<file path="config.mk">
export PLATFORM = asap7
export DESIGN_NAME = xif_alu_coproc
export DESIGN_NICKNAME = d
export VERILOG_FILES = /design/src/rtl/xif_alu_coproc.sv
export SDC_FILE = /design/constraint.sdc
export NUM_CORES = 1
export LEC_CHECK = 0
export BUFFER_PORTS_ARGS = -buffer_cell BUFx2_ASAP7_75t_R
export CAP_MARGIN = 20
export CORE_ASPECT_RATIO = 0.8
export CORE_MARGIN = 1
export CORE_UTILIZATION = 40
export CORNER = TC
export CTS_CLUSTER_SIZE = 10
export DETAILED_ROUTE_END_ITERATION = 8
export PLACE_DENSITY = 0.62
export SLEW_MARGIN = 0
export SYNTH_ARGS = -nofsm -noshare
export SYNTH_HDL_FRONTEND = slang
export SYNTH_SLANG_ARGS = --single-unit
</file>
<file path="constraint.sdc">
# times in ps, capacitances in fF
create_clock -name clk_i -period 653 [get_ports clk_i]
set_input_delay 130.6 -clock clk_i [delete_from_list [all_inputs] [get_ports clk_i]]
set_output_delay 130.6 -clock clk_i [all_outputs]
set_load 0.5 [all_outputs]
</file>
<file path="src/rtl/xif_alu_coproc.sv">
// CV-X-IF ALU coprocessor: decodes custom ALU ops, holds up to DEPTH in-flight results,
// and retires them in issue order once committed; killed entries are discarded.
module xif_alu_coproc #(
   parameter int          X_NUM_RS   = 2,
   parameter int          X_ID_WIDTH = 4,
   parameter int          XLEN       = 32,
   parameter int          DEPTH      = 4,
   parameter logic [6:0]  OPCODE     = 7'h0b
) (
   input  logic                      clk_i,
   input  logic                      rst_i,
   input  logic                      issue_valid,
   output logic                      issue_ready,
   input  logic [31:0]               issue_req_instr,
   input  logic [X_ID_WIDTH-1:0]     issue_req_id,
   input  logic [X_NUM_RS*XLEN-1:0]  issue_req_rs,
   input  logic [X_NUM_RS-1:0]       issue_req_rs_valid,
   output logic                      issue_resp_accept,
   output logic                      issue_resp_writeback,
   input  logic                      commit_valid,
   input  logic [X_ID_WIDTH-1:0]     commit_id,
   input  logic                      commit_kill,
   output logic                      result_valid,
   input  logic                      result_ready,
   output logic [X_ID_WIDTH-1:0]     result_id,
   output logic [XLEN-1:0]           result_data,
   output logic [4:0]                result_rd,
   output logic                      result_we,
   output logic [$clog2(DEPTH):0]    occupancy
);

   localparam int PW = $clog2(DEPTH);
   localparam logic [PW:0]     FULL  = (PW+1)'(DEPTH);
   localparam logic [XLEN-1:0] MAGIC = XLEN'(32'hDEADBEEF);

   typedef enum logic [1:0] {FREE, WAIT_COMMIT, COMMITTED, KILLED} ent_st_t;

   ent_st_t               r_st   [DEPTH];
   logic [X_ID_WIDTH-1:0] r_id   [DEPTH];
   logic [XLEN-1:0]       r_data [DEPTH];
   logic [4:0]            r_rd   [DEPTH];
   logic [PW-1:0]         r_head, r_tail;
   logic [PW:0]           r_cnt;

   logic [XLEN-1:0] w_rs1, w_rs2, w_res;
   logic            w_ours, w_push, w_pop, w_unused;
   ent_st_t         w_head_st;

   assign w_rs1    = issue_req_rs[XLEN-1:0];
   assign w_rs2    = issue_req_rs[2*XLEN-1:XLEN];
   assign w_unused = ^issue_req_instr[31:15];

   always_comb begin
      w_ours = 1'b0;
      w_res  = '0;
      if (issue_req_instr[6:0] == OPCODE) begin
         case (issue_req_instr[14:12])
            3'b000:  begin w_ours = 1'b1; w_res = w_rs1 + w_rs2; end
            3'b001:  begin w_ours = 1'b1; w_res = w_rs1 ^ w_rs2; end
            3'b010:  begin w_ours = 1'b1; w_res = MAGIC; end
            3'b011:  begin w_ours = 1'b1; w_res = (w_rs1 < w_rs2) ? w_rs1 : w_rs2; end
            default: begin w_ours = 1'b0; w_res = '0; end
         endcase
      end
   end

   assign issue_ready          = (r_cnt != FULL);
   assign issue_resp_accept    = issue_valid && w_ours && (issue_req_rs_valid[1:0] == 2'b11);
   assign issue_resp_writeback = issue_resp_accept;
   assign w_push               = issue_resp_accept && issue_ready;

   // Head is presented straight from its entry; killed heads drain silently.
   assign w_head_st    = r_st[r_head];
   assign result_valid = (w_head_st == COMMITTED);
   assign result_id    = result_valid ? r_id[r_head]   : '0;
   assign result_data  = result_valid ? r_data[r_head] : '0;
   assign result_rd    = result_valid ? r_rd[r_head]   : '0;
   assign result_we    = result_valid && (r_rd[r_head] != 5'd0);
   assign w_pop        = (result_valid && result_ready) || (w_head_st == KILLED);
   assign occupancy    = r_cnt;

   always_ff @(posedge clk_i or posedge rst_i) begin
      if (rst_i) begin
         for (int i = 0; i < DEPTH; i++) begin
            r_st[i]   <= FREE;
            r_id[i]   <= '0;
            r_data[i] <= '0;
            r_rd[i]   <= '0;
         end
         r_head <= '0;
         r_tail <= '0;
         r_cnt  <= '0;
      end else begin
         // Only entries already waiting can match, so a same-cycle issue is never hit.
         for (int i = 0; i < DEPTH; i++) begin
            if (commit_valid && r_st[i] == WAIT_COMMIT && r_id[i] == commit_id)
               r_st[i] <= commit_kill ? KILLED : COMMITTED;
         end
         if (w_pop) begin
            r_st[r_head] <= FREE;
            r_head       <= r_head + PW'(1);
         end
         if (w_push) begin
            r_st[r_tail]   <= WAIT_COMMIT;
            r_id[r_tail]   <= issue_req_id;
            r_data[r_tail] <= w_res;
            r_rd[r_tail]   <= issue_req_instr[11:7];
            r_tail         <= r_tail + PW'(1);
         end
         case ({w_push, w_pop})
            2'b10:   r_cnt <= r_cnt + (PW+1)'(1);
            2'b01:   r_cnt <= r_cnt - (PW+1)'(1);
            default: r_cnt <= r_cnt;
         endcase
      end
   end

endmodule

</file>
==> results of run 1 <==
synth_stat cells:
cell	n
NAND2x1_ASAP7_75t_R	213
OA21x2_ASAP7_75t_R	199
DFFASRHQNx1_ASAP7_75t_R	179
INVx1_ASAP7_75t_R	145
AND2x2_ASAP7_75t_R	104
AO21x1_ASAP7_75t_R	103
OA211x2_ASAP7_75t_R	101
BUFx2_ASAP7_75t_R	82
OR2x2_ASAP7_75t_R	54
AND3x1_ASAP7_75t_R	48
OR3x1_ASAP7_75t_R	48
OA22x2_ASAP7_75t_R	47
XOR2x2_ASAP7_75t_R	45
MAJx2_ASAP7_75t_R	36
NOR2x1_ASAP7_75t_R	31
XNOR2x2_ASAP7_75t_R	31
AND4x1_ASAP7_75t_R	23
AO221x1_ASAP7_75t_R	19
BUFx3_ASAP7_75t_R	18
OAI21x1_ASAP7_75t_R	15
OA31x2_ASAP7_75t_R	14
AOI21x1_ASAP7_75t_R	13
OR4x1_ASAP7_75t_R	6
AO31x2_ASAP7_75t_R	5
AO22x1_ASAP7_75t_R	4
NAND2x2_ASAP7_75t_R	4
AO32x1_ASAP7_75t_R	3
AOI211x1_ASAP7_75t_R	3
BUFx12f_ASAP7_75t_R	3
BUFx6f_ASAP7_75t_R	3
OAI22x1_ASAP7_75t_R	3
AND2x4_ASAP7_75t_R	2
AND5x1_ASAP7_75t_R	2
AO211x2_ASAP7_75t_R	2
AOI221x1_ASAP7_75t_R	2
AOI22x1_ASAP7_75t_R	2
AND3x4_ASAP7_75t_R	1
AND5x2_ASAP7_75t_R	1
FAx1_ASAP7_75t_R	1
OR5x1_ASAP7_75t_R	1
TIEHIx1_ASAP7_75t_R	1
state kept, by name, summed over array words and instances (netlist names):
name and count:
r_tail 2, r_id 16, r_head 2, r_data 128, occupancy 3, r_st 8, r_rd 20
through the flow:
| step | hold slack (ps) | power [mW] | setup slack [ps] |
|---|---|---|---|
| final | 68.9 | 1.16 | 29.2 |
| after global routing | 66.2 | 1.20 | 12.3 |
| after CTS | 69.4 | 1.17 | 32.3 |
| after detailed placement | 69.2 | 0.815 | 91.0 |
| after global placement | 69.2 | 0.812 | 91.7 |
| after floorplan | 67.6 | 0.706 | 33.7 |
logic make-up (layout without fill, tap and decap cells):
family,Yosys count,in the layout
and+or+nand+nor,538,538
other,1,179
DFF,179,179
buffers and inverters,251,347
AOI/OAI and AO/OA,535,535
adders and majority gates,37,37
xor gates and xnor gates,76,76
worst min path at each step:
stage / start / end / slack [ps] / cells past startpoint
floorplan: r_rd[10] / r_rd[10] / 68 / 2
global placement: r_rd[10] / r_rd[10] / 69 / 2
detailed placement: r_rd[11] / r_rd[11] / 69 / 2
CTS: r_rd[11] / r_rd[11] / 69 / 2
global route: rst_i / r_id[5] / 66 / 2
finish: rst_i / r_id[5] / 69 / 2
per-layer routing:
| layer | GRT usage | wire [um] | up-vias |
|---|---|---|---|
| M3 | 0.197 | 2530 | 1034 |
| M1 | - | - | 5918 |
| M2 | 0.269 | 2260 | 9290 |
| M5 | 0.0162 | 96 | 0 |
| M7 | 0 | 0 | - |
| M4 | 0.0283 | 586 | 101 |
| M6 | 0 | 0 | 0 |
worst max-delay path: stages (launching register included):
cell and delay, ps:
DFFASRHQNx1_ASAP7_75t_R 101, BUFx3_ASAP7_75t_R 52, OA211x2_ASAP7_75t_R 40, AO21x1_ASAP7_75t_R 25
OA211x2_ASAP7_75t_R 105, OA21x2_ASAP7_75t_R 50, BUFx2_ASAP7_75t_R 21
area by class of cell:
cell class / instances / share of cell area
tie cells: 179 / 0.0333
flip-flops and latches: 179 / 0.289
inverters: 145 / 0.0272
well taps: 188 / 0.0233
clock inverters: 11 / 0.00651
clock buffers: 21 / 0.0258
multi-input cells: 1186 / 0.539
repair buffers: 170 / 0.0564
power by group through the flow:
| stage | sequential [mW] | clock (mW) | combinational, mW |
|---|---|---|---|
| CTS | 0.269 | 0.357 | 0.541 |
| floorplan | 0.272 | 0 | 0.434 |
| detailed placement | 0.275 | 0 | 0.541 |
| finish | 0.269 | 0.354 | 0.540 |
| global route | 0.270 | 0.366 | 0.566 |
| global placement | 0.274 | 0 | 0.538 |
==> impl_results.md, run 1 <==
- Result of the run: finished, final reports clean
- Dominant cell type by area after synthesis: DFFASRHQNx1_ASAP7_75t_R
- Design Area, Final: 235 um2
- Combinational family with the most area after synthesis: compound AO/OA/AOI/OAI gates
- TritonCTS clock tree: built
- Synthesized instance count: 1,617
- Total CTS buffers: 17
- Share of synthesized area occupied by flip-flops and latches: 0.324
- Area fraction of the dominant cell type after synthesis: 0.324
- Placed instance area: 227 um2
- GRT Util Overall: 0.104
- Post-synthesis instance area: 210 um2
- DR iter-0 viols: 338
- Leakage power figure: 201 nW
- Post-Route Skew: 7.66 ps
- Number of instances in the placed design: 2,047
- Dominant cells by area after synthesis: DFFASRHQNx1_ASAP7_75t_R, OA21x2_ASAP7_75t_R, NAND2x1_ASAP7_75t_R
- Internal power of the cells: 0.720 mW
- Maximum frequency from static timing analysis: 1600 MHz
- Initial standard-cell utilization of the core: 0.405
- Total die area: 620 um2
- DRC violation count after routing: 0
- Filler Cells Inserted: 2,696
- Area Growth Syn to Fin: 12.1%
- I/O Buffers: 143
- Standard-cell rows: 75
- #FFs+latches synth: 179
- Complex-gate fraction of the synthesized area: 0.292
- Floorplan die width: 27.6 um
- Most common library cell in the layout ignoring fill and taps: NAND2x1_ASAP7_75t_R
- Slew headroom: 0.243
- Mean number of vias per cell: 7.86
- Vertical die dimension: 22.5 um
- Warnings from Yosys: 1
- Peak supply drop: 3080 uV
- Vias after detailed routing: 16,300
- Depth of the CTS H-tree: 4
- Maximum number of pins on one net before global-route repair: 145
- Post-Route Setup TNS: 0 ps
- Number of detailed-route iterations in the first pass: 4
- Number of hold-slack violations in the final timing report: 0
- Cell depth of the worst flop-to-flop path: 9
- Drt total wl: 5470 um
- Clock root cell: BUFx8_ASAP7_75t_R
- Number of antenna-violating nets in the routed design: 0
- Xor-xnor portion of the synthesized cell area: 0.0582
- RSZ-0062 raised after global routing: no
- Core region area: 517 um2
- Switching portion of total power: 0.381
- TritonCTS Sinks: 179
- Kind of launch point of the worst setup path: flip-flop
- Signal arrival time at the worst endpoint: 493 ps
- Tcrit/Tclk final: 0.955
- Aggregate global routing overflow: 0
- Sequential cell area in the final layout: 67.9 um2
- Clock input transition at the sequential cells of the worst setup and hold paths: 16 ps
- Max-capacitance violation count: 0
- Fin crit period: 624 ps
- Final Net Count: 1,991
- Share of layout cells above drive strength 1: 0.449
- Relative contribution of sequential cells to total power: 0.232
- Data required time at the worst endpoint: 522 ps
- Number of antenna diodes: 0
- Finish-stage setup viols: 0
- Maximum buffer depth of the clock tree: 2
- Share of total power in combinational logic: 0.464
- Worst min-delay path class: primary input to async pin
- Number of gates resized after CTS: 0
- Count of final max-slew check failures: 0
- Non-Filler Instances: 2,079
- Reg2Reg Setup Slack: 277 ps
- Critical Path Fanout Max: 43
- Estimated wirelength of the detail-placed design: 3860 um
- Critical path startpoint: r_head[0]
- Transition time of the tightest slew-check pin: 242 ps
- I/O Pins: 161
- Most frequent cells in the layout: NAND2x1_ASAP7_75t_R, OA21x2_ASAP7_75t_R, DFFASRHQNx1_ASAP7_75t_R, TIEHIx1_ASAP7_75t_R, INVx1_ASAP7_75t_R
- Syn Area/Cell: 0.130 um2
- DR WL/cell: 2.63 um
- Final RePlAce weighted congestion: 0.588
- Clock insertion delay at the later pin of the skew report: 82 ps
- RR Endpoint: occupancy[2]
- Final core area utilization: 0.454
- PD cells: 4950 nW/um2
- Path type of the worst setup path: flip-flop to output pin
- Launch point of the worst reg-to-reg path: r_head[0]
- Wire length of the first global-routing pass: 8120 um
- Clock power frac: 0.304
- Crit path to: result_data[14]
- Post-synthesis share of cell area spent on and, or, nand and nor gates: 0.230
- Post-synthesis adder-cell area fraction: 0.0235
- Endpoint kind of the worst setup timing path: output pin
- Hold buffers post-CTS: 0
- Area of the multi-input gates: 127 um2
- Vias in the first global route: 13,900
- Switching power: 0.442 mW
- Number of unique standard cell types used by synthesis: 41
- Post-CTS repair timing setup buffer count: 0
(Power assumes the default switching activity.)
==> run 2: changes to the inputs <==
==> constraint.sdc (replaced) <==
# times in ps, capacitances in fF
create_clock -name clk_i -period 665 [get_ports clk_i]
set_input_delay 133 -clock clk_i [delete_from_list [all_inputs] [get_ports clk_i]]
set_output_delay 133 -clock clk_i [all_outputs]
set_load 0.5 [all_outputs]
==> run 2 against run 1 <==
Effect of this change:
- combinational power fell by 3%
- sequential share of layout area up 0.12 points
- critical path type unchanged
- clock-buffer cell count is 1 lower
- highest routed layer unchanged
==> impl_results.md, run 2 (synthesis results as in run 1) <==
- Share of total power in combinational logic: 0.468 (was 0.464)
- Critical Path Fanout Max: 43 (unchanged)
- Switching power: 0.423 mW (was 0.442 mW)
- Post-CTS repair timing setup buffer count: 0 (unchanged)
- Switching portion of total power: 0.376 (was 0.381)
- Tcrit/Tclk final: 0.947
- Most frequent cells in the layout: NAND2x1_ASAP7_75t_R, OA21x2_ASAP7_75t_R, DFFASRHQNx1_ASAP7_75t_R, TIEHIx1_ASAP7_75t_R, INVx1_ASAP7_75t_R (unchanged)
- Final RePlAce weighted congestion: 0.596 (was 0.588)
- Share of layout cells above drive strength 1: 0.448 (was 0.449)
- Critical path startpoint: r_head[0] (unchanged)
- PD cells: 4810 nW/um2 (was 4950 nW/um2)
- Count of final max-slew check failures: 0 (unchanged)
- Maximum number of pins on one net before global-route repair: 141 (was 145)
- Estimated wirelength of the detail-placed design: 3850 um (was 3860 um)
- Data required time at the worst endpoint: 532 ps (was 522 ps)
- Vias after detailed routing: 16,100 (was 16,300)
- Area Growth Syn to Fin: 11.7% (was 12.1%)
- Total die area: 620 um2 (unchanged)
- Depth of the CTS H-tree: 4 (unchanged)
- DR WL/cell: 2.58 um (was 2.63 um)
- Registers with the highest flip-flop counts: r_data: 128 flops, r_rd: 20 flops, r_id: 16 flops (unchanged)
- Reg with most FFs: r_data (unchanged)
- Worst Hold Slack: 69.3 ps (was 68.9 ps)
- Hold buffers post-CTS: 0 (unchanged)
- Number of detailed-route iterations in the first pass: 4 (unchanged)
- Placed instance area: 227 um2 (about the same)
- Clock root cell: BUFx8_ASAP7_75t_R (unchanged)
- TritonCTS Sinks: 179 (unchanged)
- Number of antenna diodes: 0 (unchanged)
- Aggregate global routing overflow: 0 (unchanged)
- GRT Util Overall: 0.103 (was 0.104)
- Flip-flop count of the largest register, all copies and words added: 128 (unchanged)
- Total power after layout: 1.12 mW (was 1.16 mW)
- Clock insertion delay at the later pin of the skew report: 80 ps (was 82 ps)
- Slew headroom: 0.0663 (was 0.243)
- Filler Cells Inserted: 2,662 (was 2,696)
- Kind of launch point of the worst setup path: flip-flop (unchanged)
- Number of hold-slack violations in the final timing report: 0 (unchanged)
- Number of antenna-violating nets in the routed design: 0 (unchanged)
- TritonCTS clock tree: built (unchanged)
- Final Net Count: 1,989 (was 1,991)
- Most common library cell in the layout ignoring fill and taps: NAND2x1_ASAP7_75t_R (unchanged)
- RSZ-0062 raised after global routing: no (unchanged)
- Endpoint kind of the worst setup timing path: output pin (unchanged)
- Transition time of the tightest slew-check pin: 299 ps (was 242 ps)
- Vertical die dimension: 22.5 um (unchanged)
- Initial standard-cell utilization of the core: 0.405 (unchanged)
- Drt total wl: 5360 um (was 5470 um)
- Signal arrival time at the worst endpoint: 497 ps (was 493 ps)
- Standard-cell rows: 75 (unchanged)
- Core region area: 517 um2 (unchanged)
- Post-Route Skew: 7.11 ps (was 7.66 ps)
- Design Area, Final: 234 um2 (was 235 um2)
- Number of gates resized after CTS: 0 (unchanged)
- Launch point of the worst reg-to-reg path: r_tail[1] (was r_head[0])
- Hold wc startpoint: r_rd[11]
- Worst setup slack after layout: 35.2 ps (was 29.2 ps)
- Maximum frequency from static timing analysis: 1590 MHz
- Worst min-delay path class: flip-flop to flip-flop (was primary input to async pin)
- Finish-stage setup viols: 0 (unchanged)
- Path type of the worst setup path: flip-flop to output pin (unchanged)
- Internal power of the cells: 0.701 mW (was 0.720 mW)
- Fin crit period: 630 ps
- Maximum buffer depth of the clock tree: 2 (unchanged)
- I/O Buffers: 143 (unchanged)
- Setup slack at placement: 93.8 ps (was 91.0 ps)
- Total CTS buffers: 17 (unchanged)
- Floorplan die width: 27.6 um (unchanged)
- Vias in the first global route: 14,100 (was 13,900)
- DRC violation count after routing: 0 (unchanged)
- I/O Pins: 161 (unchanged)
- Result of the run: finished, final reports clean (unchanged)
- Mean number of vias per cell: 7.75 (was 7.86)
- Peak supply drop: 3510 uV (was 3080 uV)
- Clock input transition at the sequential cells of the worst setup and hold paths: 14 ps (was 16 ps)
- Post-Route Setup TNS: 0 ps (unchanged)
- Wire length of the first global-routing pass: 8060 um (was 8120 um)
- Max-capacitance violation count: 0 (unchanged)
- DR iter-0 viols: 421 (was 338)
- Clock power frac: 0.296 (was 0.304)
- Relative contribution of sequential cells to total power: 0.236 (was 0.232)
- Leakage power figure: 200 nW (was 201 nW)
[run 2: final cells by class]
cell class                 count  area (um2)  share of cell area
timing repair buffer         168        13.1              0.0559
clock buffer                  20        5.92              0.0253
tap                          188        5.48              0.0234
clock inverter                10       0.904             0.00386
multi-input combinational   1186         127               0.541
tie                          179        7.83              0.0335
inverter                     145        6.39              0.0273
sequential                   179        67.9               0.290
[run 2: worst max-delay path: stages, from the launching register on]
cell,delay (ps)
DFFASRHQNx1_ASAP7_75t_R,107
INVx1_ASAP7_75t_R,80
AO21x1_ASAP7_75t_R,39
OA211x2_ASAP7_75t_R,104
OA21x2_ASAP7_75t_R,48
BUFx2_ASAP7_75t_R,20
[run 2: path summary, 6_finish.rpt]
kind	to	slack [ps]	cells past startpoint
setup / recovery	result_data[17]	35	5
hold / removal	r_rd[11]	69	2
setup reg to reg	r_data[18]	254	5
hold reg to reg	r_rd[11]	69	2
max in group asynchronous	r_data[7]	440	3
min in group asynchronous	r_id[14]	85	2
[run 2: routing by layer]
metal  global-route usage  up-vias  routed length, um
M1                      -     5912                  -
M2                  0.267     9091               2210
M3                  0.193      986               2450
M4                 0.0302       97                621
M5                 0.0137        0                 82
M6                      0        0                  0
M7                      0        -                  0
[run 2: power by group through the flow]
stage	clock, mW	combinational [mW]	sequential (mW)
2_1_floorplan	0	0.426	0.267
3_3_place_gp	0	0.526	0.271
3_5_place_dp	0	0.528	0.271
4_1_cts	0.336	0.530	0.266
5_1_grt	0.348	0.553	0.266
6_report	0.333	0.526	0.266
[run 2: per-stage QoR]
step | utilization | instances
after CTS | 0.452 | 2075
after global placement | 0.439 | 2045
after floorplan | - | 1795
after global routing | 0.452 | 2075
after detailed placement | 0.439 | 2045
final | 0.452 | 2075
==> run 3: changes to the inputs <==
--- a/config.mk
+++ b/config.mk
@@ -8,7 +8,7 @@
 export BUFFER_PORTS_ARGS = -buffer_cell BUFx2_ASAP7_75t_R
 export CAP_MARGIN = 20
 export CORE_ASPECT_RATIO = 0.8
-export CORE_MARGIN = 1
+export CORE_MARGIN = 3
 export CORE_UTILIZATION = 40
 export CORNER = TC
 export CTS_CLUSTER_SIZE = 10
==> constraint.sdc (replaced) <==
# times in ps, capacitances in fF
create_clock -name clk_i -period 665 [get_ports clk_i]
set_input_delay 33.25 -clock clk_i [delete_from_list [all_inputs] [get_ports clk_i]]
set_output_delay 33.25 -clock clk_i [all_outputs]
set_load 0.5 [all_outputs]
==> run 3 against run 2 <==
Effect of this change:
- via count increased by 0.34%
- sequential power about the same
- clock skew decreased by 1.0 ps
- power increased by 1.1%
- clock power increased by 2%
- combinational power increased by 1%
- core utilization increased by 0.79 points
- first-iteration DRC count decreased by 22%
- critical path depth unchanged
- sequential share of layout area decreased by 0.11 points
- final cell count increased by 0.53%
==> impl_results.md, run 3 (synthesis results as in run 1) <==
- Result of the run: finished, final reports clean (unchanged)
- Drt total wl: 5650 um (was 5360 um)
- Signal arrival time at the worst endpoint: 439 ps (was 497 ps)
- Most frequent cells in the layout: NAND2x1_ASAP7_75t_R, OA21x2_ASAP7_75t_R, DFFASRHQNx1_ASAP7_75t_R, TIEHIx1_ASAP7_75t_R, BUFx2_ASAP7_75t_R (was NAND2x1_ASAP7_75t_R, OA21x2_ASAP7_75t_R, DFFASRHQNx1_ASAP7_75t_R, TIEHIx1_ASAP7_75t_R, INVx1_ASAP7_75t_R)
- Final RePlAce weighted congestion: 0.588 (was 0.596)
- Vertical die dimension: 26.5 um (was 22.5 um)
- Share of layout cells above drive strength 1: 0.452 (was 0.448)
- Clock insertion delay at the later pin of the skew report: 78 ps (was 80 ps)
- RSZ-0062 raised after global routing: no (unchanged)
- Crit path to: result_data[29] (was result_data[17])
- Post-CTS repair timing setup buffer count: 0 (unchanged)
- RR Endpoint: r_data[16] (was r_data[18])
- Clock input transition at the sequential cells of the worst setup and hold paths: 14 ps (about the same)
- Vias after detailed routing: 16,100 (about the same)
- Standard-cell rows: 74 (was 75)
- Data required time at the worst endpoint: 632 ps (was 532 ps)
- DR iter-0 viols: 328 (was 421)
- Estimated wirelength of the detail-placed design: 4070 um (was 3850 um)
- PD cells: 4840 nW/um2 (was 4810 nW/um2)
- Area Growth Syn to Fin: 12.1% (was 11.7%)
- Reg with most FFs: r_data (unchanged)
- Total die area: 836 um2 (was 620 um2)
- Filler Cells Inserted: 2,704 (was 2,662)
- Initial standard-cell utilization of the core: 0.411 (was 0.405)
- GRT Util Overall: 0.0786 (was 0.103)
- Transition time of the tightest slew-check pin: 279 ps (was 299 ps)
- DRC violation count after routing: 0 (unchanged)
- Critical Path Fanout Max: 43 (unchanged)
- Launch point of the worst reg-to-reg path: occupancy[0] (was r_tail[1])
- Floorplan die width: 31.6 um (was 27.6 um)
- Registers with the highest flip-flop counts: r_data: 128 flops, r_rd: 20 flops, r_id: 16 flops (unchanged)
- Final Net Count: 2,000 (was 1,989)
- Flip-flop count of the largest register, all copies and words added: 128 (unchanged)
- Max-capacitance violation count: 0 (unchanged)
- Peak supply drop: 3030 uV (was 3510 uV)
- Maximum buffer depth of the clock tree: 2 (unchanged)
- Finish-stage setup viols: 0 (unchanged)
- Stage delay of the slowest cell on the critical path: 125 ps (was 107 ps)
- Post-Route Skew: 6.08 ps (was 7.11 ps)
- I/O Pins: 161 (unchanged)
- DR WL/cell: 2.71 um (was 2.58 um)
- Vias in the first global route: 14,100 (about the same)
- Reg2Reg Setup Slack: 258 ps (was 254 ps)
- Area of the multi-input gates: 127 um2 (unchanged)
- I/O Buffers: 143 (unchanged)
- TritonCTS Sinks: 179 (unchanged)
- Core region area: 510 um2 (was 517 um2)
- Number of antenna diodes: 0 (unchanged)
- Instance count on the critical path: 5 (unchanged)
- Sequential cell area in the final layout: 67.9 um2 (unchanged)
- Worst min-delay path class: primary input to flip-flop (was flip-flop to flip-flop)
- Ordered cell list for the critical path: INVx1 > BUFx3 > OA211x2 > OA21x2 > BUFx2 (was INVx1 > AO21x1 > OA211x2 > OA21x2 > BUFx2)
- Leakage power figure: 199 nW (was 200 nW)
- Wire length of the first global-routing pass: 8350 um (was 8060 um)
- Most common library cell in the layout ignoring fill and taps: NAND2x1_ASAP7_75t_R (unchanged)
- Cell with the biggest individual delay on the critical path: OA211x2_ASAP7_75t_R (was DFFASRHQNx1_ASAP7_75t_R)
- Kind of launch point of the worst setup path: flip-flop (unchanged)
- Tcrit/Tclk final: 0.709 (was 0.947)
- Cell depth of the worst flop-to-flop path: 6 (was 5)
- TritonCTS clock tree: built (unchanged)
- Critical path startpoint: r_head[1] (was r_head[0])
- Number of antenna-violating nets in the routed design: 0 (unchanged)
- Count of final max-slew check failures: 0 (unchanged)
- Worst Hold Slack: 3.40 ps (was 69.3 ps)
- Post-Route Setup TNS: 0 ps (unchanged)
- Fin crit period: 472 ps (was 630 ps)
- Total CTS buffers: 17 (unchanged)
- Path type of the worst setup path: flip-flop to output pin (unchanged)
- Clock root cell: BUFx8_ASAP7_75t_R (unchanged)
- Number of hold-slack violations in the final timing report: 0 (unchanged)
- Maximum number of pins on one net before global-route repair: 117 (was 141)
- Number of detailed-route iterations in the first pass: 5 (was 4)
- Endpoint kind of the worst setup timing path: output pin (unchanged)
- Mean number of vias per cell: 7.74 (was 7.75)
- Buf/Inv on CP: 3 (was 2)
- Maximum frequency from static timing analysis: 2120 MHz (was 1590 MHz)
- Aggregate global routing overflow: 0 (unchanged)
- Slew headroom: 0.129 (was 0.0663)
- Kind of cell adding the most delay to the critical path: compound AO/OA/AOI/OAI gates (unchanged)
- Depth of the CTS H-tree: 4 (unchanged)
run 3: timing repair:
| action | CTS | global route |
|---|---|---|
| gates resized for setup | 0 | 0 |
| endpoints found under the hold margin | 36 | 2 |
| hold buffers | 17 | 1 |
| endpoints found under the setup margin | 0 | 0 |
run 3: layout make-up:
class	instances	area share
Clock inverter	9	0.00441
Timing Repair Buffer	179	0.0579
Tie cell	179	0.0333
Clock buffer	23	0.0266
Sequential cell	179	0.289
Multi-Input combinational cell	1186	0.539
Inverter	145	0.0272
Tap cell	186	0.0231
run 3: tightest hold or removal path, cell delays in order:
cell,delay [ps]
BUFx2_ASAP7_75t_R,16
BUFx2_ASAP7_75t_R,21
OA21x2_ASAP7_75t_R,24
run 3: metrics by stage:
stage	worst slack, ps	util	cells	total power [mW]	instance area [um2]
after global routing	166	0.460	2086	1.18	235
after floorplan	143	-	1795	0.693	217
final	193	0.460	2086	1.14	235
after CTS	185	0.460	2085	1.15	235
after detailed placement	155	0.444	2036	0.804	226
after global placement	156	0.443	2035	0.801	226
run 3: how the worst min path moves through the flow:
stage                             from  endpoint  slack (ps)  cells past startpoint
detailed placement     issue_req_id[3]   r_id[7]          66                      2
global placement       issue_req_id[3]   r_id[7]          66                      2
finish              issue_req_instr[8]  r_rd[16]           3                      3
global route        issue_req_instr[8]  r_rd[16]         0.2                      3
floorplan              issue_req_id[0]  r_id[12]          44                      1
CTS                 issue_req_instr[8]  r_rd[16]         0.7                      3
run 3: power breakdown:
group / internal [mW] / total, mW / switching (mW) / leakage, nW
clock network: 0.203 / 0.341 / 0.138 / 10.7
logic: 0.255 / 0.532 / 0.277 / 157
registers: 0.251 / 0.264 / 0.0124 / 31.4
run 3: routing by layer:
metal | GRT usage | up-vias | wire length (um)
M7 | 0 | - | 0
M6 | 0 | 0 | 0
M3 | 0.145 | 1094 | 2530
M4 | 0.0304 | 123 | 733
M1 | - | 5936 | -
M2 | 0.191 | 8983 | 2230
M5 | 0.0176 | 4 | 153
